<file path="src/rtl/multicycle_control_unit_pkg.sv">
// Shared types and encodings for the multicycle RV32I control unit:
// FSM state enum, opcode constants and datapath mux-select codes.
package multicycle_pkg;

  typedef enum logic [3:0] {
    IDLE     = 4'd0,
    FETCH    = 4'd1,
    DECODE   = 4'd2,
    MEMADR   = 4'd3,
    MEMREAD  = 4'd4,
    MEMWB    = 4'd5,
    MEMWRITE = 4'd6,
    EXECR    = 4'd7,
    EXECI    = 4'd8,
    JAL      = 4'd9,
    ALUWB    = 4'd10,
    BEQ      = 4'd11,
    TRAP     = 4'd12
  } state_t;

  localparam logic [6:0] OP_LOAD  = 7'b0000011;
  localparam logic [6:0] OP_STORE = 7'b0100011;
  localparam logic [6:0] OP_RTYPE = 7'b0110011;
  localparam logic [6:0] OP_ITYPE = 7'b0010011;
  localparam logic [6:0] OP_JAL   = 7'b1101111;
  localparam logic [6:0] OP_BEQ   = 7'b1100011;

  localparam logic [1:0] RES_ALUOUT  = 2'b00;
  localparam logic [1:0] RES_MEMDATA = 2'b01;
  localparam logic [1:0] RES_ALURES  = 2'b10;

  localparam logic [1:0] SRCA_PC    = 2'b00;
  localparam logic [1:0] SRCA_OLDPC = 2'b01;
  localparam logic [1:0] SRCA_RD1   = 2'b10;

  localparam logic [1:0] SRCB_RD2  = 2'b00;
  localparam logic [1:0] SRCB_IMM  = 2'b01;
  localparam logic [1:0] SRCB_FOUR = 2'b10;

  localparam logic [1:0] ALUOP_ADD   = 2'b00;
  localparam logic [1:0] ALUOP_SUB   = 2'b01;
  localparam logic [1:0] ALUOP_FUNCT = 2'b10;

  // Any opcode outside the supported subset lands in TRAP.
  function automatic state_t decode_next(input logic [6:0] op);
    case (op)
      OP_LOAD, OP_STORE: decode_next = MEMADR;
      OP_RTYPE:          decode_next = EXECR;
      OP_ITYPE:          decode_next = EXECI;
      OP_JAL:            decode_next = JAL;
      OP_BEQ:            decode_next = BEQ;
      default:           decode_next = TRAP;
    endcase
  endfunction

endpackage

</file>
<file path="src/rtl/multicycle_control_unit_if.sv">
// Control-unit <-> datapath/memory bundle. The master side is the control
// unit; the slave side is the datapath plus memory it steers.
interface multicycle_control_unit_if;
  logic [6:0] opcode;
  logic       zero;
  logic       mem_ready;
  logic       mem_req;
  logic       memwrite;
  logic       adrsrc;
  logic       irwrite;
  logic       pcwrite;
  logic       regwrite;
  logic [1:0] resultsrc;
  logic [1:0] alusrca;
  logic [1:0] alusrcb;
  logic [1:0] aluop;
  logic       retire;
  logic       trap;
  logic       trap_cause;
  logic [3:0] state_dbg;

  modport master (
    input  opcode, zero, mem_ready,
    output mem_req, memwrite, adrsrc, irwrite, pcwrite, regwrite,
           resultsrc, alusrca, alusrcb, aluop, retire, trap, trap_cause,
           state_dbg
  );

  modport slave (
    output opcode, zero, mem_ready,
    input  mem_req, memwrite, adrsrc, irwrite, pcwrite, regwrite,
           resultsrc, alusrca, alusrcb, aluop, retire, trap, trap_cause,
           state_dbg
  );
endinterface

</file>
<file path="src/rtl/multicycle_control_unit_timer.sv">
// Memory wait timer: counts cycles a request waits for mem_ready and flags
// the cycle in which the count would reach TIMEOUT_CYCLES.
module mem_wait_timer #(
  parameter int TIMEOUT_CYCLES = 255
) (
  input  logic clk,
  input  logic rst,
  input  logic i_clr,
  input  logic i_inc,
  output logic o_expired
);

  localparam int CNT_W = $clog2(TIMEOUT_CYCLES + 1);
  localparam logic [CNT_W-1:0] LIMIT    = CNT_W'(TIMEOUT_CYCLES);
  localparam logic [CNT_W-1:0] LIMIT_M1 = CNT_W'(TIMEOUT_CYCLES - 1);

  logic [CNT_W-1:0] r_count;

  always_ff @(posedge clk or posedge rst) begin
    if (rst) begin
      r_count <= '0;
    end else if (i_clr) begin
      r_count <= '0;
    end else if (i_inc && (r_count != LIMIT)) begin
      r_count <= r_count + CNT_W'(1);
    end
  end

  // Expiry is the waiting cycle whose increment reaches the limit, so a
  // same-cycle mem_ready (which suppresses i_inc) always wins.
  assign o_expired = i_inc && (r_count == LIMIT_M1);

endmodule

</file>
<file path="src/rtl/multicycle_control_unit.sv">
// Main sequencing FSM of the multicycle RV32I core: steers PC, IR, shared
// memory, register file and ALU; traps on illegal opcodes and bus timeouts.
module multicycle_control_unit
  import multicycle_pkg::*;
#(
  parameter int TIMEOUT_CYCLES = 255
) (
  input  logic                          clk,
  input  logic                          rst,
  multicycle_control_unit_if.master     bus
);

  state_t     r_state;
  state_t     w_state_n;
  logic       r_trap;
  logic       r_trap_cause;
  logic       w_trap_cause_n;

  logic       w_mem_req;
  logic       w_memwrite;
  logic       w_adrsrc;
  logic       w_irwrite;
  logic       w_pcwrite;
  logic       w_regwrite;
  logic [1:0] w_resultsrc;
  logic [1:0] w_alusrca;
  logic [1:0] w_alusrcb;
  logic [1:0] w_aluop;
  logic       w_retire;

  logic       w_timer_clr;
  logic       w_timer_inc;
  logic       w_expired;

  assign w_mem_req   = (r_state == FETCH) || (r_state == MEMREAD) ||
                       (r_state == MEMWRITE);
  assign w_timer_inc = w_mem_req && !bus.mem_ready;
  assign w_timer_clr = bus.mem_ready ||
                       ((w_state_n != r_state) &&
                        ((w_state_n == FETCH) || (w_state_n == MEMREAD) ||
                         (w_state_n == MEMWRITE)));

  mem_wait_timer #(
    .TIMEOUT_CYCLES (TIMEOUT_CYCLES)
  ) u_timer (
    .clk       (clk),
    .rst       (rst),
    .i_clr     (w_timer_clr),
    .i_inc     (w_timer_inc),
    .o_expired (w_expired)
  );

  always_ff @(posedge clk or posedge rst) begin
    if (rst) begin
      r_state <= IDLE;
    end else begin
      r_state <= w_state_n;
    end
  end

  // Trap flag and cause are latched only on the transition into TRAP.
  always_ff @(posedge clk or posedge rst) begin
    if (rst) begin
      r_trap       <= 1'b0;
      r_trap_cause <= 1'b0;
    end else if ((w_state_n == TRAP) && (r_state != TRAP)) begin
      r_trap       <= 1'b1;
      r_trap_cause <= w_trap_cause_n;
    end
  end

  always_comb begin
    w_state_n      = r_state;
    w_trap_cause_n = 1'b0;
    w_memwrite     = 1'b0;
    w_adrsrc       = 1'b0;
    w_irwrite      = 1'b0;
    w_pcwrite      = 1'b0;
    w_regwrite     = 1'b0;
    w_resultsrc    = RES_ALUOUT;
    w_alusrca      = SRCA_PC;
    w_alusrcb      = SRCB_RD2;
    w_aluop        = ALUOP_ADD;
    w_retire       = 1'b0;

    case (r_state)
      IDLE: w_state_n = FETCH;

      FETCH: begin
        w_alusrca   = SRCA_PC;
        w_alusrcb   = SRCB_FOUR;
        w_aluop     = ALUOP_ADD;
        w_resultsrc = RES_ALURES;
        if (bus.mem_ready) begin
          w_irwrite = 1'b1;
          w_pcwrite = 1'b1;
          w_state_n = DECODE;
        end else if (w_expired) begin
          w_state_n      = TRAP;
          w_trap_cause_n = 1'b1;
        end
      end

      DECODE: begin
        w_alusrca = SRCA_OLDPC;
        w_alusrcb = SRCB_IMM;
        w_aluop   = ALUOP_ADD;
        w_state_n = decode_next(bus.opcode);
      end

      MEMADR: begin
        w_alusrca = SRCA_RD1;
        w_alusrcb = SRCB_IMM;
        w_aluop   = ALUOP_ADD;
        w_state_n = bus.opcode[5] ? MEMWRITE : MEMREAD;
      end

      MEMREAD: begin
        w_adrsrc    = 1'b1;
        w_resultsrc = RES_ALUOUT;
        if (bus.mem_ready) begin
          w_state_n = MEMWB;
        end else if (w_expired) begin
          w_state_n      = TRAP;
          w_trap_cause_n = 1'b1;
        end
      end

      MEMWB: begin
        w_resultsrc = RES_MEMDATA;
        w_regwrite  = 1'b1;
        w_retire    = 1'b1;
        w_state_n   = FETCH;
      end

      MEMWRITE: begin
        w_memwrite  = 1'b1;
        w_adrsrc    = 1'b1;
        w_resultsrc = RES_ALUOUT;
        if (bus.mem_ready) begin
          w_retire  = 1'b1;
          w_state_n = FETCH;
        end else if (w_expired) begin
          w_state_n      = TRAP;
          w_trap_cause_n = 1'b1;
        end
      end

      EXECR: begin
        w_alusrca = SRCA_RD1;
        w_alusrcb = SRCB_RD2;
        w_aluop   = ALUOP_FUNCT;
        w_state_n = ALUWB;
      end

      EXECI: begin
        w_alusrca = SRCA_RD1;
        w_alusrcb = SRCB_IMM;
        w_aluop   = ALUOP_FUNCT;
        w_state_n = ALUWB;
      end

      JAL: begin
        w_alusrca   = SRCA_OLDPC;
        w_alusrcb   = SRCB_FOUR;
        w_aluop     = ALUOP_ADD;
        w_resultsrc = RES_ALUOUT;
        w_pcwrite   = 1'b1;
        w_state_n   = ALUWB;
      end

      ALUWB: begin
        w_resultsrc = RES_ALUOUT;
        w_regwrite  = 1'b1;
        w_retire    = 1'b1;
        w_state_n   = FETCH;
      end

      BEQ: begin
        w_alusrca   = SRCA_RD1;
        w_alusrcb   = SRCB_RD2;
        w_aluop     = ALUOP_SUB;
        w_resultsrc = RES_ALUOUT;
        w_pcwrite   = bus.zero;
        w_retire    = 1'b1;
        w_state_n   = FETCH;
      end

      TRAP: w_state_n = TRAP;

      default: w_state_n = IDLE;
    endcase
  end

  assign bus.mem_req    = w_mem_req;
  assign bus.memwrite   = w_memwrite;
  assign bus.adrsrc     = w_adrsrc;
  assign bus.irwrite    = w_irwrite;
  assign bus.pcwrite    = w_pcwrite;
  assign bus.regwrite   = w_regwrite;
  assign bus.resultsrc  = w_resultsrc;
  assign bus.alusrca    = w_alusrca;
  assign bus.alusrcb    = w_alusrcb;
  assign bus.aluop      = w_aluop;
  assign bus.retire     = w_retire;
  assign bus.trap       = r_trap;
  assign bus.trap_cause = r_trap_cause;
  assign bus.state_dbg  = r_state;

endmodule

</file>
<file path="src/flat_wrapper.sv">
// flat-port wrapper written by rule: the top's interface ports become plain ports
module multicycle_control_unit_flat import multicycle_pkg::*;
#(
  parameter int TIMEOUT_CYCLES = 255
)
  (clk, rst, bus_opcode, bus_zero, bus_mem_ready, bus_mem_req, bus_memwrite, bus_adrsrc, bus_irwrite, bus_pcwrite, bus_regwrite, bus_resultsrc, bus_alusrca, bus_alusrcb, bus_aluop, bus_retire, bus_trap, bus_trap_cause, bus_state_dbg);
  multicycle_control_unit_if bus_i ();
  input  logic clk;
  input  logic rst;
  input wire logic [$bits(bus_i.opcode)-1:0] bus_opcode;
  input wire logic [$bits(bus_i.zero)-1:0] bus_zero;
  input wire logic [$bits(bus_i.mem_ready)-1:0] bus_mem_ready;
  output wire logic [$bits(bus_i.mem_req)-1:0] bus_mem_req;
  output wire logic [$bits(bus_i.memwrite)-1:0] bus_memwrite;
  output wire logic [$bits(bus_i.adrsrc)-1:0] bus_adrsrc;
  output wire logic [$bits(bus_i.irwrite)-1:0] bus_irwrite;
  output wire logic [$bits(bus_i.pcwrite)-1:0] bus_pcwrite;
  output wire logic [$bits(bus_i.regwrite)-1:0] bus_regwrite;
  output wire logic [$bits(bus_i.resultsrc)-1:0] bus_resultsrc;
  output wire logic [$bits(bus_i.alusrca)-1:0] bus_alusrca;
  output wire logic [$bits(bus_i.alusrcb)-1:0] bus_alusrcb;
  output wire logic [$bits(bus_i.aluop)-1:0] bus_aluop;
  output wire logic [$bits(bus_i.retire)-1:0] bus_retire;
  output wire logic [$bits(bus_i.trap)-1:0] bus_trap;
  output wire logic [$bits(bus_i.trap_cause)-1:0] bus_trap_cause;
  output wire logic [$bits(bus_i.state_dbg)-1:0] bus_state_dbg;
  assign bus_i.opcode = bus_opcode;
  assign bus_i.zero = bus_zero;
  assign bus_i.mem_ready = bus_mem_ready;
  assign bus_mem_req = bus_i.mem_req;
  assign bus_memwrite = bus_i.memwrite;
  assign bus_adrsrc = bus_i.adrsrc;
  assign bus_irwrite = bus_i.irwrite;
  assign bus_pcwrite = bus_i.pcwrite;
  assign bus_regwrite = bus_i.regwrite;
  assign bus_resultsrc = bus_i.resultsrc;
  assign bus_alusrca = bus_i.alusrca;
  assign bus_alusrcb = bus_i.alusrcb;
  assign bus_aluop = bus_i.aluop;
  assign bus_retire = bus_i.retire;
  assign bus_trap = bus_i.trap;
  assign bus_trap_cause = bus_i.trap_cause;
  assign bus_state_dbg = bus_i.state_dbg;
  multicycle_control_unit #(.TIMEOUT_CYCLES(TIMEOUT_CYCLES)) u_core (.clk(clk), .rst(rst), .bus(bus_i));
endmodule
</file>
<file path="config.mk">
export PLATFORM = asap7
export DESIGN_NAME = multicycle_control_unit_flat
export DESIGN_NICKNAME = d
export VERILOG_FILES = /design/src/rtl/multicycle_control_unit_pkg.sv /design/src/rtl/multicycle_control_unit_if.sv /design/src/rtl/multicycle_control_unit_timer.sv /design/src/rtl/multicycle_control_unit.sv /design/src/flat_wrapper.sv
export SDC_FILE = /design/constraint.sdc
export NUM_CORES = 1
export LEC_CHECK = 0
export BUFFER_PORTS_ARGS = -buffer_cell BUFx2_ASAP7_75t_R
export CELL_PAD_IN_SITES_DETAIL_PLACEMENT = 1
export CELL_PAD_IN_SITES_GLOBAL_PLACEMENT = 1
export CORE_MARGIN = 1.5
export CORE_UTILIZATION = 40
export CORNER = BC
export CTS_BUF_LIST = BUFx4_ASAP7_75t_R BUFx8_ASAP7_75t_R
export DETAILED_ROUTE_END_ITERATION = 8
export GPL_ROUTABILITY_DRIVEN = 0
export PLACE_DENSITY_LB_ADDON = 0.1
export RECOVER_POWER = 25
export SYNTH_ARGS = -nofsm -noshare
export SYNTH_HDL_FRONTEND = slang
export SYNTH_SLANG_ARGS = --single-unit
export TNS_END_PERCENT = 50
</file>
<file path="constraint.sdc">
# times in ps, capacitances in fF
create_clock -name clk -period 230 [get_ports clk]
set_input_delay 0 -clock clk [delete_from_list [all_inputs] [get_ports clk]]
set_output_delay 0 -clock clk [all_outputs]
set_load 2 [all_outputs]
</file>
==> impl_metrics.env, run 1 <==
export IMPL_period_needed_ps=242
export IMPL_cap_violations=0
export IMPL_hp_class="in2reg"
export IMPL_synth_top_area_share_pct=24.4
export IMPL_port_buffer_count=31
export IMPL_fmax_mhz=4140
export IMPL_yosys_area_top_type="DFFASRHQNx1"
export IMPL_cts_made_buffers=3
export IMPL_areaGrowthSynthToFinish_pct=37.7
export IMPL_ant_nets=0
export IMPL_synth_area_um2=21.8
export IMPL_r2r_start="u_core.u_timer.r_count[4]"
export IMPL_first_pass_iters=3
export IMPL_hpwl_um=507
export IMPL_min_from="bus_opcode[4]"
export IMPL_cp_end_kind="register"
export IMPL_placedCellCount=313
export IMPL_slowest_delay_ps=44
export IMPL_whs_path_depth=5
export IMPL_p_sw_share_pct=45.1
export IMPL_setup_violations=8
export IMPL_core_um2=51.6
export IMPL_n_antenna_cell=0
export IMPL_start_kind="register"
export IMPL_die_width_um=10.4
export IMPL_status="finished with violations"
export IMPL_cts_max_path_buffers=2
export IMPL_cts_sinks=14
export IMPL_io_pins=32
export IMPL_syn_area_per_cell_um2=0.116
export IMPL_wire_per_inst_um=1.86
export IMPL_path_depth=7
export IMPL_worst_pin_slew_ps=87.3
export IMPL_cts_clk_slew_worst_paths_ps=14
export IMPL_crit_arrival_ps=265
export IMPL_hold_slack_ps=1.19
export IMPL_crit_required_ps=253
export IMPL_initial_core_util_pct=42.3
export IMPL_drt_total_wl_um=602
export IMPL_crit_fanout=8
export IMPL_avgViaCountPerCell=6.48
export IMPL_overflow=0
export IMPL_yosys_top_cells_area="DFFASRHQNx1 (24%), AND2x2 (9.2%), AO21x1 (7.6%)"
export IMPL_dr_total_vias=2092
export IMPL_setup_tns_ps=-79.6
export IMPL_cts_root_buf="BUFx4"
export IMPL_grt_pass1_wl_um=996
export IMPL_synthCells=188
export IMPL_power_frac_comb_pct=80.6
export IMPL_drc=0
export IMPL_drv_slew=0
export IMPL_die_area_um2=108
export IMPL_worstRegToRegCells=7
export IMPL_fillers=447
export IMPL_first_global_vias=2051
export IMPL_num_rows=26
export IMPL_relSlewSlack_pct=72.7
export IMPL_htreeDepth=1
export IMPL_rsz0062_at_grt="yes"
export IMPL_yosysSeqAreaShare_pct=24.4
export IMPL_ys_warn_count=1
export IMPL_pwr_share_clk_pct=7.9
export IMPL_path_class="reg2reg"
export IMPL_hold_end="u_core.bus.state_dbg[0]"
export IMPL_drtIter0Drc=64
export IMPL_final_common_cell="BUFx3"
export IMPL_power_density_mw_per_mm2=34000
export IMPL_fin_ws_ps=-11.7
export IMPL_instances_no_fill=323
export IMPL_cpMaxStageDelayCell="DFFASRHQNx1"
export IMPL_path_cells="OR4x1 > OR4x1 > AOI21x1 > OA222x2 > XNOR2x2 > AND4x2 > AO21x2"
export IMPL_grt_usage_pct=6.99
export IMPL_final_layout_size_suffix_gt1_share_pct=55.0
export IMPL_cp_buffers_inverters=0
export IMPL_switching_power_mw=0.460
export IMPL_cts_tree="done"
export IMPL_p_leak_nw=19.9
export IMPL_grt_max_degree=15
export IMPL_final_hold_viol_count=0
export IMPL_fin_skew_ps=2.28
export IMPL_cp_top_family="simple AND/OR/NAND/NOR gates"
export IMPL_ys_ff_latch=14
export IMPL_synth_cell_types=32
export IMPL_vdd_drop_max_mv=7.69
export IMPL_seqPwrFrac_pct=11.5
export IMPL_regToRegSetupSlack_ps=-12
export IMPL_fin_crit_sh_pct=105
export IMPL_violations="negative setup slack"
export IMPL_r2r_end="u_core.u_timer.r_count[2]"
export IMPL_cp_common_cell="OR4x1"
export IMPL_nets=283
export IMPL_p_total_mw=1.02
export IMPL_die_h_um=10.4
export IMPL_final_cell_mix="BUFx3 (39), BUFx2 (34), AND2x2 (23), AO21x1 (19), INVx1 (18)"
export IMPL_p_int_mw=0.560
export IMPL_clk_latency_ps=37
## Yosys cell counts
cell	count
INVx2	1
AO32x1	2
XOR2x2	1
AO21x1	19
TIEHIx1	1
AO211x2	1
AOI211x1	1
NOR2x1	4
AND2x2	23
OR5x2	1
AND4x1	4
AO31x2	2
OA222x2	1
OR2x2	3
OAI21x1	6
MAJx2	1
AO21x2	9
XNOR2x2	3
OA31x2	1
BUFx2	7
AOI21x1	4
OR4x1	7
BUFx3	3
OR3x1	9
AND3x1	12
OA211x2	13
OA21x2	4
AND4x2	1
INVx1	19
NAND2x1	10
DFFASRHQNx1	14
OR5x1	1
## per-layer routing
metal	vias up	global-route usage, %	wire length (um)	share of wire [%]
M2	1149	13.6	209	35
M3	91	16.3	338	56
M4	28	1.48	33	5.5
M5	0	1.99	20	3.3
M7	-	0	0	0
M1	824	-	-	-
M6	0	0	0	0
## tightest hold or removal path, delay by kind of cell
| family | cells | cell delay [ps] |
|---|---|---|
| compound gates | 1 | 10 |
| buf+inv | 2 | 20 |
| simple gates | 2 | 21 |
## sequential cells by signal (all words and copies together) (netlist names)
name,flops
u_core.bus.state_dbg,4
u_core.bus.trap,1
u_core.u_timer.r_count,8
u_core.bus.trap_cause,1
## cells by family after synthesis
logic type | synth area share (%)
flip-flops | 24.4
AO/OA/AOI/OAI | 32.9
adder cells (fa/ha/maj) | 0.602
other | 0.201
buffers and inverters | 7.63
XOR/XNOR | 2.95
AND/OR/NAND/NOR | 31.3
## power by group through the flow
stage | clock [mW] | sequential [mW] | combinational [mW]
finish | 0.0809 | 0.117 | 0.822
global route | 0.0831 | 0.118 | 0.857
CTS | 0.0811 | 0.117 | 0.825
detailed placement | 0 | 0.118 | 0.805
global placement | 0 | 0.118 | 0.793
floorplan | 0 | 0.119 | 0.546
## repair_timing
action | CTS | global route
hold buffers | 3 | 0
setup buffers | 2 | 1
pin swaps | 3 | 1
hold endpoints to repair | 15 | 0
setup endpoints to repair | 8 | 8
gates resized for setup | 2 | 1
## through the flow
stage / utilization [%] / setup WS (ps) / instance area [um2]
finish: 58.2 / -11.7 / 30.0
global route: 58.2 / -16.2 / 30.0
CTS: 58.0 / -9.65 / 29.9
detailed placement: 56.2 / -8.35 / 29.0
global placement: 56.2 / -7.07 / 29.0
floorplan: - / -15.2 / 22.4
## how the worst max path moves through the flow
stage	slack, ps	startpoint	to
2_1_floorplan	-15	u_core.u_timer.r_count[4]	u_core.u_timer.r_count[0]
3_3_place_gp	-7	u_core.bus.state_dbg[2]	u_core.u_timer.r_count[6]
3_5_place_dp	-8	u_core.u_timer.r_count[4]	u_core.u_timer.r_count[2]
4_1_cts	-10	u_core.u_timer.r_count[4]	u_core.u_timer.r_count[2]
5_1_grt	-16	u_core.u_timer.r_count[4]	u_core.u_timer.r_count[1]
6_report	-12	u_core.u_timer.r_count[4]	u_core.u_timer.r_count[2]
## area by class of cell
| class | instances | area, um2 | share of cell area (%) |
|---|---|---|---|
| timing repair buffer | 76 | 6.33 | 21.1 |
| tie | 14 | 0.612 | 2.04 |
| multi-input combinational | 143 | 14.9 | 49.5 |
| clock buffer | 4 | 0.481 | 1.60 |
| sequential | 14 | 5.31 | 17.7 |
| inverter | 20 | 0.904 | 3.01 |
| tap | 52 | 1.52 | 5.05 |
Note: power is estimated with default switching activity, not from simulation.
==> run 2: changes to the inputs <==
- ABC_AREA: unset -> 1
- CORE_UTILIZATION: 40 -> 42
- CTS_CLUSTER_DIAMETER: unset -> 15
==> run 2 against run 1 <==
The run still ends with negative setup slack unresolved. Synthesized cell count increased by 4.3%. Global-route usage decreased by 0.66 points. Sequential share of layout area decreased by 2.4 points. Via count decreased by 8.3%. Total power increased by 24%. Clock skew decreased by 0.30 ps. Worst hold slack improved by 3.5 ps. Die area increased by 7.6%. Flip-flop and latch count unchanged. Register-to-register slack improved by 2 ps. Largest cell class unchanged. Largest power group unchanged. Highest routed layer unchanged.
==> impl_metrics.env, run 2 <==
export IMPL_syn_area_per_cell_um2=0.129
export IMPL_cts_max_path_buffers=2
export IMPL_power_density_mw_per_mm2=36300
export IMPL_period_needed_ps=239
export IMPL_cpMaxStageDelayCell="DFFASRHQNx1"
export IMPL_cp_end_kind="register"
export IMPL_drtIter0Drc=16
export IMPL_final_layout_size_suffix_gt1_share_pct=50.7
export IMPL_cap_violations=0
export IMPL_finalInstanceArea_um2=34.8
export IMPL_first_pass_iters=2
export IMPL_setup_tns_ps=-65.0
export IMPL_yosys_area_share_simple_pct=49.7
export IMPL_overflow=0
export IMPL_die_width_um=10.8
export IMPL_start_kind="register"
export IMPL_num_rows=28
export IMPL_synth_top_area_share_pct=20.9
export IMPL_final_common_cell="BUFx3"
export IMPL_vdd_drop_max_mv=7.92
export IMPL_p_total_mw=1.26
export IMPL_fmax_mhz=4180
export IMPL_yosys_top_cells_area="DFFASRHQNx1 (21%), NOR3x2 (9.2%), NOR2x1 (9.0%)"
export IMPL_io_pins=32
export IMPL_wire_per_inst_um=1.59
export IMPL_synthCells=196
export IMPL_hold_slack_ps=4.73
export IMPL_yosysSeqAreaShare_pct=20.9
export IMPL_yosys_area_top_type="DFFASRHQNx1"
export IMPL_ys_top_cells_by_count="NOR2x1 (26), INVx1 (25), NAND2x1 (25), DFFASRHQNx1 (14), OAI21x1 (14)"
export IMPL_first_global_vias=1969
export IMPL_avgViaCountPerCell=5.51
export IMPL_cts_sinks=14
export IMPL_cts_root_buf="BUFx4"
export IMPL_cp_buffers_inverters=4
export IMPL_fin_ws_ps=-9.46
export IMPL_r2r_start="u_core.bus.state_dbg[1]"
export IMPL_seqPwrFrac_pct=7.4
export IMPL_cts_made_buffers=3
export IMPL_path_class="reg2reg"
export IMPL_dr_total_vias=1919
export IMPL_cts_tree="done"
export IMPL_drc=0
export IMPL_final_core_util_pct=59.6
export IMPL_synthAdderAreaFrac_pct=0
export IMPL_grt_pass1_wl_um=919
export IMPL_synth_comb_area_leader="simple AND/OR/NAND/NOR gates"
export IMPL_htreeDepth=1
export IMPL_m4_length_um=25
export IMPL_rsz0062_at_grt="yes"
export IMPL_synth_xor_xnor_area_share_pct=3.16
export IMPL_cp_top_family="simple AND/OR/NAND/NOR gates"
export IMPL_cp_common_cell="NAND2x2"
export IMPL_setup_violations=9
export IMPL_p_leak_nw=21.5
export IMPL_crit_fanout=6
export IMPL_synthArstFlopShare_pct=100
export IMPL_switching_power_mw=0.655
export IMPL_p_sw_share_pct=51.8
export IMPL_core_um2=58.4
export IMPL_ant_nets=0
export IMPL_use_m2_pct=12.1
export IMPL_hp_class="in2async"
export IMPL_m4_usage_pct=1.39
export IMPL_port_buffer_count=31
export IMPL_ys_ff_latch=14
export IMPL_fin_skew_ps=1.98
export IMPL_grt_usage_pct=6.33
export IMPL_grt_m3_usage_pct=14.9
export IMPL_initial_core_util_pct=43.4
export IMPL_busiest_layer="M3"
export IMPL_cts_clk_slew_worst_paths_ps=14
export IMPL_die_h_um=10.8
export IMPL_synth_compound_area_share_pct=15.5
export IMPL_clk_latency_ps=37
export IMPL_largest_register_ffs=8
export IMPL_dpl_cell_area_um2=33.2
export IMPL_crit_required_ps=253
export IMPL_die_area_um2=116
export IMPL_pwr_share_clk_pct=6.4
export IMPL_synth_cell_types=33
export IMPL_fin_crit_sh_pct=104
export IMPL_wl_m2_um=195
export IMPL_violations="negative setup slack"
export IMPL_slowest_delay_ps=44
export IMPL_top_register="u_core.u_timer.r_count"
export IMPL_nets=304
export IMPL_status="finished with violations"
export IMPL_crit_arrival_ps=262
export IMPL_drt_total_wl_um=554
export IMPL_final_hold_viol_count=0
export IMPL_m3WireLength_um=316
export IMPL_power_frac_comb_pct=86.2
export IMPL_synth_most_common_cell="NOR2x1"
export IMPL_p_int_mw=0.610
export IMPL_path_cells="BUFx6f > INVx4 > NOR2x2 > NAND2x2 > NAND2x2 > NAND2x2 > NAND2x2 > INVx3 > AOI21x1 > NOR2x1 > NOR2x1 > AOI21x1 > BUFx6f > NOR3x2"
export IMPL_ys_warn_count=1
export IMPL_n_antenna_cell=0
export IMPL_hpwl_um=495
export IMPL_synth_ff_type="DFFASRHQNx1"
export IMPL_fillers=467
export IMPL_areaGrowthSynthToFinish_pct=37.3
export IMPL_final_cell_mix="BUFx3 (45), BUFx2 (33), NOR2x1 (24), NAND2x1 (24), INVx1 (23)"
export IMPL_grt_max_degree=15
export IMPL_worst_pin_slew_ps=89.7
export IMPL_relSlewSlack_pct=72.0
export IMPL_synth_area_um2=25.3
export IMPL_crit_start="u_core.bus.state_dbg[1]"
export IMPL_drv_slew=0
run 2: cell types whose count changed in the layout (fill, tap and decap cells not counted), sizes merged, moves of 8 or more:
| cell | previous run | this run |
|---|---|---|
| AND2 | 23 | 10 |
| AND3 | 12 | 2 |
| AO21 | 28 | 6 |
| BUF | 80 | 89 |
| INV | 20 | 34 |
| NAND2 | 10 | 36 |
| NAND3 | 0 | 8 |
| NOR2 | 4 | 32 |
| NOR3 | 0 | 12 |
| OA211 | 13 | 1 |
| OAI21 | 6 | 14 |
| OR3 | 9 | 0 |
run 2: power by group through the flow:
| stage | combinational, mW | sequential (mW) | clock, mW |
|---|---|---|---|
| floorplan | 0.764 | 0.0963 | 0 |
| global placement | 1.02 | 0.0956 | 0 |
| detailed placement | 1.03 | 0.0959 | 0 |
| CTS | 1.08 | 0.0943 | 0.0825 |
| global route | 1.14 | 0.0948 | 0.0851 |
| finish | 1.09 | 0.0941 | 0.0810 |
run 2: layout make-up:
type / instances / area [um2] / area share, %
Multi-Input combinational cell: 141 / 17.6 / 50.4
Tap cell: 56 / 1.63 / 4.69
Sequential cell: 14 / 5.31 / 15.2
Clock buffer: 4 / 0.481 / 1.38
Timing Repair Buffer: 85 / 7.36 / 21.2
Tie cell: 14 / 0.612 / 1.76
Inverter: 34 / 1.85 / 5.32
run 2: worst paths after layout:
path / end / slack [ps] / cells after the start
max in group asynchronous: u_core.u_timer.r_count[0] / 208 / 4
min in group clk: u_core.bus.state_dbg[1] / 5 / 5
worst min register to register: u_core.bus.trap / 38 / 1
worst max-delay path: u_core.u_timer.r_count[0] / -9 / 14
worst max register to register: u_core.u_timer.r_count[0] / -9 / 14
worst min-delay path: u_core.bus.trap_cause / 5 / 4
run 2: logic make-up (layout without fill, tap and decap cells):
logic type,after synthesis,count (layout)
buffers and inverters,40,123
AND/OR/NAND/NOR,102,102
other,1,14
flip-flops,14,14
AO/OA/AOI/OAI,34,34
XOR/XNOR,5,5
run 2: stage by stage:
step	setup WS (ps)	cells
detailed placement	-11.5	335
global route	-19.2	348
CTS	-9.18	346
floorplan	-3.09	209
global placement	-9.92	335
finish	-9.46	348
run 2: routing by layer:
layer | vias up | share of wire, %
M1 | 782 | -
M2 | 1046 | 35
M3 | 69 | 57
M4 | 22 | 4.5
M5 | 0 | 3.1
M6 | 0 | 0
M7 | - | 0
run 2: worst reg2reg max path, stage delays in order, from the launching register on:
cell and delay (ps):
DFFASRHQNx1 44, BUFx6f 18, INVx4 10, NOR2x2 11, NAND2x2 9, NAND2x2 19, NAND2x2 15, NAND2x2 16
INVx3 10, AOI21x1 10, NOR2x1 10, NOR2x1 10, AOI21x1 12, BUFx6f 22, NOR3x2 9
run 2: timing repair:
item / in CTS / in global routing
hold endpoints to repair: 14 / 0
pin swaps: 8 / 6
cloned: 0 / 0
hold buffers: 2 / 0
setup endpoints to repair: 8 / 10
setup buffers: 5 / 2
resized for setup: 7 / 1
==> run 3: changes to the inputs <==
==> constraint.sdc (replaced) <==
# times in ps, capacitances in fF
create_clock -name clk -period 230 [get_ports clk]
set_input_delay 69 -clock clk [delete_from_list [all_inputs] [get_ports clk]]
set_output_delay 69 -clock clk [all_outputs]
set_load 2 [all_outputs]
==> run 3 against run 2 <==
The flow still finishes with violations (negative setup slack). Sequential share of layout area decreased by 1.3 points. Highest routed layer unchanged. Via count increased by 4.8%. Clock power decreased by 27%. Sequential power increased by 0.6%. Die area unchanged. Critical endpoint is now bus_pcwrite. Largest power group unchanged.
==> impl_metrics.env, run 3 (synthesized netlist as in run 2, its figures left out) <==
export IMPL_final_core_util_pct=65.0
export IMPL_dr_total_vias=2011
export IMPL_rsz0062_at_grt="yes"
export IMPL_first_global_vias=2065
export IMPL_fin_crit_sh_pct=114
export IMPL_worst_pin_slew_ps=86.4
export IMPL_fin_skew_ps=1.49
export IMPL_start_kind="register"
export IMPL_grt_pass1_wl_mm=1.00
export IMPL_path_class="reg2out"
export IMPL_p_leak_nw=25.0
export IMPL_cap_violations=0
export IMPL_violations="negative setup slack"
export IMPL_n_antenna_cell=0
export IMPL_cts_clk_slew_worst_paths_ps=13
export IMPL_hpwl_um=484
export IMPL_grt_max_degree=15
export IMPL_num_rows=28
export IMPL_r2r_start="u_core.bus.state_dbg[3]"
export IMPL_die_width_um=10.8
export IMPL_crit_required_ps=161
export IMPL_power_density_mw_per_mm2=36500
export IMPL_areaGrowthSynthToFinish_pct=49.8
export IMPL_drv_slew=0
export IMPL_core_um2=58.4
export IMPL_cts_root_buf="BUFx4"
export IMPL_ant_nets=0
export IMPL_avgViaCountPerCell=5.57
export IMPL_placedCellCount=340
export IMPL_setup_violations=25
export IMPL_port_buffer_count=31
export IMPL_relSlewSlack_pct=73.0
export IMPL_final_hold_viol_count=0
export IMPL_r2r_end="u_core.u_timer.r_count[2]"
export IMPL_min_from="u_core.bus.trap"
export IMPL_cp_end_kind="output port"
export IMPL_final_common_cell="BUFx3"
export IMPL_hp_class="reg2reg"
export IMPL_drt_total_wl_um=649
export IMPL_drtIter0Drc=27
export IMPL_setup_tns_ps=-482
export IMPL_worstRegToRegCells=16
export IMPL_regArea_um2=5.31
export IMPL_htreeDepth=1
export IMPL_top_register="u_core.u_timer.r_count"
export IMPL_initial_core_util_pct=43.4
export IMPL_finalInstanceArea_um2=38.0
export IMPL_clk_latency_ps=36
export IMPL_final_layout_size_suffix_gt1_share_pct=56.7
export IMPL_grt_usage_pct=6.90
export IMPL_drc=0
export IMPL_cts_made_buffers=3
export IMPL_regToRegSetupSlack_ps=-27
export IMPL_first_pass_iters=4
export IMPL_period_needed_ps=262
export IMPL_cts_tree="done"
export IMPL_cts_sinks=14
export IMPL_dpl_cell_area_um2=34.4
export IMPL_overflow=0
export IMPL_largest_register_ffs=8
export IMPL_wire_per_inst_um=1.80
export IMPL_io_pins=32
export IMPL_fin_ws_ps=-31.6
export IMPL_die_area_um2=116
export IMPL_crit_fanout=6
export IMPL_status="finished with violations"
export IMPL_cts_max_path_buffers=2
export IMPL_instances_no_fill=361
export IMPL_final_cell_mix="BUFx3 (57), NOR2x1 (24), BUFx6f (23), INVx1 (20), BUFx2 (19)"
export IMPL_crit_arrival_ps=193
export IMPL_whs_path_depth=1
export IMPL_multiInputGateArea_um2=18.5
export IMPL_hold_end="u_core.bus.trap"
export IMPL_fmax_mhz=3820
export IMPL_fillers=458
export IMPL_nets=318
export IMPL_die_h_um=10.8
export IMPL_vdd_drop_max_mv=7.57
[run 3: changes by cell type in the layout (fill, tap and decap cells not counted), sizes merged]
cell / delta
BUF: +13
[run 3: how the worst max path moves through the flow]
stage	from	endpoint	slack [ps]	depth (start not counted)
floorplan	u_core.bus.state_dbg[2]	u_core.u_timer.r_count[0]	-3	13
global placement	bus_mem_ready	u_core.u_timer.r_count[1]	-26	13
detailed placement	bus_mem_ready	u_core.u_timer.r_count[2]	-27	13
CTS	u_core.bus.state_dbg[2]	bus_retire	-27	7
global route	u_core.bus.state_dbg[2]	bus_aluop[1]	-37	8
finish	u_core.bus.state_dbg[2]	bus_pcwrite	-32	7
[run 3: where the power goes]
group          switching (mW)  total, mW  internal [mW]
clock network          0.0277     0.0590         0.0313
logic                   0.670       1.23          0.563
registers             0.00857     0.0947         0.0862
total                   0.706       1.39          0.680
[run 3: stage by stage]
stage,total power [mW],worst slack [ps],hold WS (ps)
finish,1.39,-31.6,38.1
detailed placement,1.14,-27.0,37.7
global placement,1.13,-25.7,37.4
floorplan,0.872,-2.85,36.0
CTS,1.35,-27.3,38.2
global route,1.43,-36.5,38.5
[run 3: timing repair]
action / CTS / global route
setup buffers: 16 / 2
resized for setup: 30 / 13
hold buffers: 0 / 0
endpoints found under the setup margin: 23 / 25
pin swaps: 8 / 6
[run 3: area by class of cell]
type                            instances  area share, %
Tap cell                               56           4.30
Inverter                               34           4.99
Timing Repair Buffer                   99           25.6
Tie cell                               14           1.61
Sequential cell                        14           14.0
Multi-Input combinational cell        141           48.7
Clock buffer                            3          0.807
[run 3: worst max-delay path, stage by stage, from the launching register on]
cell	delay (ps)
DFFASRHQNx1	42
BUFx6f	18
INVx5	9
NOR2x2	14
AND2x4	20
BUFx6f	12
AO221x1	21
BUFx3	14
[run 3: metal layers]
layer | wire [um] | GRT usage [%] | up-vias
M1 | - | - | 806
M2 | 210 | 12.8 | 1100
M3 | 375 | 16.7 | 75
M4 | 33 | 1.57 | 30
M5 | 29 | 1.85 | 0
M6 | 0 | 0 | 0
M7 | 0 | 0 | -
